===== src/rtl/arb_pkg.sv =====
// Shared arbitration types and helpers used by the round-robin arbiters.
package arb_pkg;

  typedef enum logic {
    ARB_IDLE    = 1'b0,
    ARB_GRANTED = 1'b1
  } arb_state_e;

  localparam int ARB_MAX_PORTS = 64;

  // Round-robin mask after granting idx: ports strictly past idx in the
  // search direction. An all-zero result sends selection back to the raw encoder.
  function automatic logic [ARB_MAX_PORTS-1:0] rr_mask(input int idx, input logic lsb_low);
    logic [ARB_MAX_PORTS-1:0] m;
    for (int i = 0; i < ARB_MAX_PORTS; i++)
      m[i] = lsb_low ? (i > idx) : (i < idx);
    return m;
  endfunction

endpackage


===== src/rtl/priority_encoder.sv =====
// Priority encoder: LOW picks the lowest set bit, HIGH the highest.
module priority_encoder #(
  parameter int    WIDTH        = 4,
  parameter string LSB_PRIORITY = "LOW"
) (
  input  logic [WIDTH-1:0]         input_unencoded,
  output logic                     output_valid,
  output logic [$clog2(WIDTH)-1:0] output_encoded
);

  localparam int EW = $clog2(WIDTH);

  assign output_valid = |input_unencoded;

  always_comb begin
    output_encoded = '0;
    if (LSB_PRIORITY == "LOW") begin
      for (int i = WIDTH - 1; i >= 0; i--)
        if (input_unencoded[i]) output_encoded = EW'(i);
    end else begin
      for (int i = 0; i < WIDTH; i++)
        if (input_unencoded[i]) output_encoded = EW'(i);
    end
  end

endmodule


===== src/rtl/rr_grant_arbiter.sv =====
// Registered round-robin arbiter with configurable grant hold policy.
module rr_grant_arbiter
  import arb_pkg::*;
#(
  parameter int    PORTS         = 4,
  parameter int    ARB_BLOCK     = 1,
  parameter int    ARB_BLOCK_ACK = 1,
  parameter string LSB_PRIORITY  = "LOW"
) (
  input  logic                     clk,
  input  logic                     rst,
  input  logic [PORTS-1:0]         request,
  input  logic [PORTS-1:0]         acknowledge,
  output logic [PORTS-1:0]         grant,
  output logic                     grant_valid,
  output logic [$clog2(PORTS)-1:0] grant_encoded
);

  localparam int   IW      = $clog2(PORTS);
  localparam logic LSB_LOW = (LSB_PRIORITY == "LOW");

  arb_state_e             state, state_nxt;
  logic [PORTS-1:0]       mask, mask_nxt;
  logic [PORTS-1:0]       grant_nxt;
  logic [IW-1:0]          enc_nxt;
  logic [PORTS-1:0]       req_masked;
  logic                   raw_valid, msk_valid;
  logic [IW-1:0]          raw_idx, msk_idx;
  logic                   cand_valid;
  logic [IW-1:0]          cand_idx;
  logic                   rel;
  logic [ARB_MAX_PORTS-1:0] full_mask;

  assign req_masked = request & mask;

  priority_encoder #(.WIDTH(PORTS), .LSB_PRIORITY(LSB_PRIORITY)) u_enc_raw (
    .input_unencoded (request),
    .output_valid    (raw_valid),
    .output_encoded  (raw_idx)
  );

  priority_encoder #(.WIDTH(PORTS), .LSB_PRIORITY(LSB_PRIORITY)) u_enc_msk (
    .input_unencoded (req_masked),
    .output_valid    (msk_valid),
    .output_encoded  (msk_idx)
  );

  // Masked candidate continues the rotation; raw candidate handles wrap-around.
  assign cand_valid = msk_valid | raw_valid;
  assign cand_idx   = msk_valid ? msk_idx : raw_idx;

  always_ff @(posedge clk) begin
    if (rst) begin
      state         <= ARB_IDLE;
      grant         <= '0;
      grant_encoded <= '0;
      mask          <= '1;
    end else begin
      state         <= state_nxt;
      grant         <= grant_nxt;
      grant_encoded <= enc_nxt;
      mask          <= mask_nxt;
    end
  end

  always_comb begin
    state_nxt = state;
    grant_nxt = grant;
    enc_nxt   = grant_encoded;
    mask_nxt  = mask;
    full_mask = '0;
    rel       = 1'b1;
    if (ARB_BLOCK != 0)
      rel = (ARB_BLOCK_ACK != 0) ? acknowledge[grant_encoded] : !request[grant_encoded];
    if (state == ARB_IDLE || rel) begin
      if (cand_valid) begin
        state_nxt = ARB_GRANTED;
        grant_nxt = {{(PORTS-1){1'b0}}, 1'b1} << cand_idx;
        enc_nxt   = cand_idx;
        full_mask = rr_mask(int'(cand_idx), LSB_LOW);
        mask_nxt  = full_mask[PORTS-1:0];
      end else begin
        state_nxt = ARB_IDLE;
        grant_nxt = '0;
      end
    end
  end

  always_comb grant_valid = |grant;

endmodule


===== config.mk =====
export PLATFORM = ihp-sg13g2
export DESIGN_NAME = rr_grant_arbiter
export DESIGN_NICKNAME = d
export VERILOG_FILES = /design/src/rtl/arb_pkg.sv /design/src/rtl/priority_encoder.sv /design/src/rtl/rr_grant_arbiter.sv
export SDC_FILE = /design/constraint.sdc
export NUM_CORES = 1
export LEC_CHECK = 0
export ABC_CLOCK_PERIOD_IN_PS = 1390
export BUFFER_PORTS_ARGS = -buffer_cell sg13g2_buf_2
export CORE_AREA = 22 22 85 88
export CTS_CLUSTER_SIZE = 6
export DETAILED_ROUTE_END_ITERATION = 6
export DIE_AREA = 0 0 107 110
export HOLD_SLACK_MARGIN = 0.05
export SETUP_SLACK_MARGIN = 0.5
export SLEW_MARGIN = 15
export SYNTH_ARGS = -nofsm -noshare
export SYNTH_HDL_FRONTEND = slang
export SYNTH_HIERARCHICAL = 1
export SYNTH_SLANG_ARGS = --single-unit

===== constraint.sdc =====
create_clock -name clk -period 1.39 [get_ports clk]
set_input_delay 0.139 -clock clk [delete_from_list [all_inputs] [get_ports clk]]
set_output_delay 0.139 -clock clk [all_outputs]
set_load 0.01 [all_outputs]

==> results of run 1 <==
[metrics by stage]
| stage | hold WS, ps | instance area (µm²) |
|---|---|---|
| finish | 105 | 1560 |
| floorplan | 274 | 1250 |
| global placement | 279 | 1380 |
| CTS | 98.8 | 1520 |
| detailed placement | 279 | 1380 |
| global route | 92.0 | 1560 |
[registers in the layout, indices dropped and copies added (netlist names)]
signal	flops
state	1
grant_encoded	2
grant	4
mask	4
[path summary, 6_finish.rpt]
check,to,cells past startpoint
max,mask[3],9
max reg2reg,mask[3],9
min,grant[0],2
min reg2reg,mask[2],2
[power by group]
part / switching, mW / total (mW) / internal, mW
combinational: 0.0945 / 0.197 / 0.103
clock: 0.0648 / 0.110 / 0.0453
sequential: 0.0167 / 0.483 / 0.467
[layer usage]
metal	wire [µm]	global-route usage, %	up-vias
Metal1	-	-	336
Metal2	1380	8.09	246
Metal3	834	3.41	12
Metal4	42	0	0
Metal5	0	0	-
[cell usage in the layout, fill, tap and decap left out, drive strengths merged]
cell type  synthesis  layout
dfrbpq            11      11
nor3               5       5
nor2               6       6
a21o               2       2
buf                2      38
nand3              2       2
nor2b              3       3
nand3b             5       5
a21oi             10      10
mux2               1       1
nand2              5       5
nand2b             6       6
and4               1       1
or4                1       1
inv                4       5
o21ai              1       1
tiehi              1      11
and2               5       5
or2                2       2
[final cells by class]
cell class	count	share of cell area, %
Timing Repair Buffer	35	18.9
Sequential cell	11	34.7
Clock buffer	3	1.74
Tie cell	11	5.10
Clock inverter	1	0.348
Inverter	4	1.51
Multi-Input combinational cell	55	37.7
[logic make-up after synthesis]
group / synth area share (%)
simple gates: 34.6
buf+inv: 4.48
flops: 45.8
compound gates: 13.0
mux: 1.54
other cells: 0.617
[what timing repair did]
action                                  4_1_cts  5_1_grt
hold buffers                                  0        0
cloned                                        0        0
resized for setup                             0        7
endpoints found under the setup margin       11       11
pin swaps                                     5        6
setup buffers                                13        4
==> qor.log, run 1 <==
qor: clock_tree.clock_tree.htree_level_count 1
qor: synth.synth.area.top_cells sg13g2_dfrbpq_1 (46%), sg13g2_a21oi_2 (6.2%), sg13g2_nand3b_1 (5.4%)
qor: grt.grt_pass1_vias 586
qor: worst_setup_path.crit_type flop to flop
qor: drt.route.detailed.wl_per_inst 18.8 µm
qor: worst_setup_path.r2r_start mask[1]
qor: clock_tree.clock_latency 160 ps
qor: placed_design.place.detailed.instances 99
qor: power.p_total 0.791 mW
qor: drt.antenna_left 0
qor: sta.fmaxAchievable 0.887 GHz
qor: cells_and_area.antennaDiodeCount 0
qor: sta.fin_ws 263 ps
qor: grt.grt_max_degree 8
qor: grt.globalRouteTotalUtil 2.74%
qor: clock_tree.num_cts_buffers 3
qor: drt.avgViaCountPerCell 4.95
qor: cells_and_area.layoutNonFillerInstCount 120
qor: sta.drv_fanout 0
qor: cells_and_area.layout-drive-gt1-share 33.3%
qor: worst_setup_path.worst_path_max_delay_cell sg13g2_dfrbpq_1
qor: synth.mappedNetlistArea 0.00118 mm²
qor: drt.totalWireLength 2260 µm
qor: worst_setup_path.critical_path_buf_inv_count 3
qor: floorplan.ioPinCount 17
qor: sta.finalHoldViolations 0
qor: power.p_leak 160 nW
qor: sta.setup_violations 0
qor: clock_tree.cts.sink_count 11
qor: placed_design.io_buffer_count 16
qor: job.cap_violations 0
qor: worst_setup_path.critPathRequiredTime 1450 ps
qor: cells_and_area.number_of_nets_in_the_finished_design 131
qor: synth.yosysSeqAreaShare 45.8%
qor: floorplan.dieArea 0.0118 mm²
qor: floorplan.placement_rows 17
qor: floorplan.n_tap_cell 0
qor: sta.final_worst_path_period_share 81.1%
qor: synth.netlist.top_cell.by_area sg13g2_dfrbpq_1
qor: worst_setup_path.cp-end-kind flop
qor: floorplan.dieHeight 110 µm
qor: clock_tree.clock_tree_from_tritoncts built
qor: worst_setup_path.timing.critical_path.slowest_cell_delay 190 ps
qor: synth.avgSynthCellArea 16.1 µm²
qor: drt.via_count 594
qor: clock_tree.clk_transition_reported_paths 70 ps
qor: clock_tree.cts_root_buf sg13g2_buf_2
qor: worst_setup_path.critical_path.most_common_cell sg13g2_nand3b_1
qor: floorplan.dieWidth 107 µm
qor: sta.layout_min_cycle_time 1130 ps
qor: synth.synth-warning-count 5
qor: synth.synth_top_area_share 45.8%
qor: power.vdd.ir_drop.worst 1.59 mV
qor: worst_setup_path.worstPathMaxFanout 5
qor: cells_and_area.filler_cell_count 269
qor: power.pwr_density_cell 506 mW/mm²
qor: synth.ys_ff_latch 11
qor: synth.ys_dominant_reg_cell sg13g2_dfrbpq_1
qor: grt.globalRoute.totalOverflow 0
qor: sta.finalMaxSlewViolations 0
qor: worst_setup_path.cp_data_arrival_time 1190 ps
qor: sta.slew_hr 94.1%
qor: placed_design.gpl.final_weighted_congestion 0.464
qor: sta.final.setup_skew 3.37 ps
qor: floorplan.core_ar 0.00404 mm²
qor: worst_setup_path.cp_top_family simple AND/OR/NAND/NOR gates
qor: placed_design.dpl_ws 102 ps
qor: drt.drt_iter0_markers 32
qor: clock_tree.clock_tree.buffer_depth 2
qor: drt.drt_pre_antenna_iters 4
qor: sta.timing.setup.tns 0 ps
qor: worst_setup_path.critical_path.cell_chain and2_1 > inv_2 > nand3b_1 > buf_4 > nor2_2 > nor3_2 > buf_2 > nand3b_1 > a21o_1
qor: worst_setup_path.setup.reg_to_reg.worst_slack 260 ps
qor: sta.worst_margin_pin_slew 148 ps
qor: worst_setup_path.critical_path.startpoint_type flop
qor: status.outcome completed
qor: min_path.hold_crit_class input pin to flop
qor: worst_setup_path.startpoint mask[1]
qor: cells_and_area.regArea 543 µm²
qor: sta.rsz0062_at_grt true
qor: grt.number_of_antenna_violations_at_the_first_check_in_global_routing 0
qor: grt.grt_first_pass_wirelength 3440 µm
qor: cells_and_area.area_growth 33.0%
qor: cells_and_area.finish.utilization 38.7%
qor: drt.drc 0
qor: synth.cells_after_synth 73
qor: placed_design.dp_hpwl 1730 µm
qor: synth.synth.most_common_cell sg13g2_dfrbpq_1
qor: synth.synth.top_cells.by_count sg13g2_dfrbpq_1 (11), sg13g2_nand2b_1 (6)
qor: floorplan.start_util 29.1%
qor: cells_and_area.multiInputGateArea 590 µm²
qor: min_path.beginning_of_the_worst_hold_path rst
qor: synth.synth_cell_type_count 24
Note: power is estimated with default switching activity, not from simulation.
==> run 2, diff against run 1 <==
Settings changed: ABC_CLOCK_PERIOD_IN_PS 1390 to 1000.
Clock period 1.39 ns to 1 ns, I/O delays scaled along.
==> run 2 against run 1 <==
The run now ends with negative setup slack unresolved. Non-clock buffer count is 30 higher. Utilization is 8.5 points higher. First-iteration DRC count is 84% higher. Via count is 28% higher. Sequential cell count stayed put. Largest power group unchanged.
==> qor.log, run 2 (same netlist as run 1, synthesis figures left out) <==
qor: clock_tree.clock_tree_from_tritoncts built
qor: clock_tree.cts_root_buf sg13g2_buf_2
qor: sta.slew_hr 91.2% [-2.9 points]
qor: worst_setup_path.critical_path.startpoint_type flop
qor: drt.metal3_length 1110 µm [+33%]
qor: grt.grt_pass1_vias 682 [+16%]
qor: floorplan.core_ar 0.00404 mm² [unchanged]
qor: sta.finalHoldViolations 0 [unchanged]
qor: drt.drt_pre_antenna_iters 4 [unchanged]
qor: cells_and_area.layoutNonFillerInstCount 150 [+25%]
qor: drt.drc 0 [unchanged]
qor: power.vdd.ir_drop.worst 3.54 mV [+120%]
qor: cells_and_area.postLayoutCellArea 0.00191 mm² [+22%]
qor: sta.final_worst_path_period_share 123% [+41 points]
qor: power.p_total 1.25 mW [+58%]
qor: floorplan.dieArea 0.0118 mm² [unchanged]
qor: floorplan.dieHeight 110 µm [unchanged]
qor: cells_and_area.layout-drive-gt1-share 32.0% [-1.3 points]
qor: status.outcome finished, violations left
qor: placed_design.place.detailed.instances 128 [+29%]
qor: grt.grt.metal3_usage 4.43% [+1.0 points]
qor: sta.rsz0062_at_grt true
qor: drt.antenna_left 0 [unchanged]
qor: clock_tree.clock_tree.htree_level_count 1 [unchanged]
qor: cells_and_area.filler_cell_count 247 [-8.2%]
qor: cells_and_area.number_of_nets_in_the_finished_design 161 [+23%]
qor: power.pwr_density_cell 653 mW/mm² [+29%]
qor: cells_and_area.antennaDiodeCount 0 [unchanged]
qor: clock_tree.clock_latency 170 ps [about the same]
qor: drt.route.metal4.wl 170 µm [+300%]
qor: worst_setup_path.setup.reg_to_reg.worst_slack -230 ps [-490 ps]
qor: sta.worst_hold_slack 103 ps [-2.05 ps]
qor: grt.globalRouteTotalUtil 3.19% [+0.45 points]
qor: min_path.beginning_of_the_worst_hold_path rst
qor: sta.fin_ws -226 ps [-488 ps]
qor: job.cap_violations 0 [unchanged]
qor: floorplan.placement_rows 17 [unchanged]
qor: grt.busiest_layer Metal2
qor: sta.layout_min_cycle_time 1230 ps [+98.3 ps]
qor: drt.avgViaCountPerCell 5.05 [+2.1%]
qor: floorplan.ioPinCount 17 [unchanged]
qor: floorplan.dieWidth 107 µm [unchanged]
qor: clock_tree.num_cts_buffers 3 [unchanged]
qor: sta.setup_violations 10 [+10]
qor: grt.grt_max_degree 8 [unchanged]
qor: cells_and_area.area_growth 62.3%
qor: drt.wl_metal2 1740 µm [+26%]
qor: clock_tree.cts.sink_count 11 [unchanged]
qor: drt.route.detailed.wl_per_inst 20.2 µm [+7.4%]
qor: grt.globalRoute.totalOverflow 0 [unchanged]
qor: grt.grt_first_pass_wirelength 4080 µm [+18%]
qor: clock_tree.clk_transition_reported_paths 80 ps [about the same]
qor: drt.drt_iter0_markers 59 [+84%]
qor: worst_setup_path.cp_data_arrival_time 1290 ps [+100 ps]
qor: floorplan.n_tap_cell 0 [unchanged]
qor: placed_design.io_buffer_count 16 [unchanged]
qor: placed_design.gpl.final_weighted_congestion 0.464 [about the same]
qor: worst_setup_path.critPathRequiredTime 1070 ps [-380 ps]
qor: power.p_leak 146 nW [-8.5%]
qor: drt.via_count 758 [+28%]
qor: grt.global_route.usage.metal2 8.82% [+0.74 points]
qor: sta.finalMaxSlewViolations 0 [unchanged]
qor: worst_setup_path.startpoint mask[3]
qor: sta.worst_margin_pin_slew 221 ps [+73.6 ps]
qor: cells_and_area.layout.cells.most_common sg13g2_buf_1
qor: sta.final.setup_skew 9.68 ps [+6.30 ps]
qor: worst_setup_path.r2r_start mask[3]
qor: sta.timing.setup.tns -1810 ps [-1810 ps]
qor: drt.totalWireLength 3030 µm [+34%]
qor: placed_design.dp_hpwl 1940 µm [+12%]
qor: worst_setup_path.cp-end-kind flop
qor: placed_design.dpl_ws -131 ps [-233 ps]
qor: grt.number_of_antenna_violations_at_the_first_check_in_global_routing 0 [unchanged]
qor: floorplan.start_util 29.1% [unchanged]
qor: worst_setup_path.worstPathMaxFanout 5 [unchanged]
qor: worst_setup_path.crit_type flop to flop
qor: sta.fmaxAchievable 0.816 GHz [-8.0%]
qor: cells_and_area.layout.cells.most_common_list sg13g2_buf_1 (43), sg13g2_buf_2 (17), sg13g2_tiehi (11)
qor: cells_and_area.finish.utilization 47.2% [+8.5 points]
qor: clock_tree.clock_tree.buffer_depth 2 [unchanged]
qor: min_path.hold_crit_class input pin to flop
qor: placed_design.place_area 0.00160 mm² [+16%]
qor: cells_and_area.biggestRegsByFlops grant: 4 flops, mask: 4 flops, grant_encoded: 2 flops
qor: grt.metal4_usage_in_global_routing 0% [unchanged]
qor: status.failing_checks negative setup slack
qor: sta.drv_fanout 0 [unchanged]
## run 2: cell count changes in the layout (fill, tap and decap cells not counted), sizes merged
| cell | before | now |
|---|---|---|
| buf | 38 | 68 |
## run 2: layout make-up
type	count	area, µm²	share of cell area, %
multi-input cells	55	604	31.7
tie cells	11	79.8	4.18
clock buffers	3	27.2	1.43
clock inverters	1	5.44	0.285
repair buffers	65	619	32.4
inverters	4	21.8	1.14
flip-flops and latches	11	552	28.9
## run 2: metal layers
layer / up-vias / share of wire [%]
Metal1: 395 / -
Metal3: 22 / 37
Metal2: 341 / 58
Metal4: 0 / 5.6
Metal5: - / 0
## run 2: worst max-delay path, stage by stage, from the launching register on
cell	delay (ps)
sg13g2_dfrbpq_1	200
sg13g2_and2_1	80
sg13g2_nor2_2	60
sg13g2_nand3b_1	210
sg13g2_nor2b_1	170
sg13g2_a21o_1	130
sg13g2_nand3b_1	130
sg13g2_a21o_1	140
## run 2: final timing paths
kind         endpoint  cells after the start
max           mask[3]                      7
min             state                      2
max reg2reg   mask[3]                      7
min reg2reg   mask[0]                      3
## run 2: where the power goes
| group | internal, mW | switching, mW |
|---|---|---|
| registers | 0.654 | 0.0257 |
| logic | 0.228 | 0.175 |
| clock network | 0.0633 | 0.100 |
## run 2: repair_timing
action / in CTS / in global routing
resized for setup: 4 / 17
setup buffers: 9 / 9
hold buffers: 0 / 0
pin swaps: 7 / 8
endpoints found under the setup margin: 18 / 18
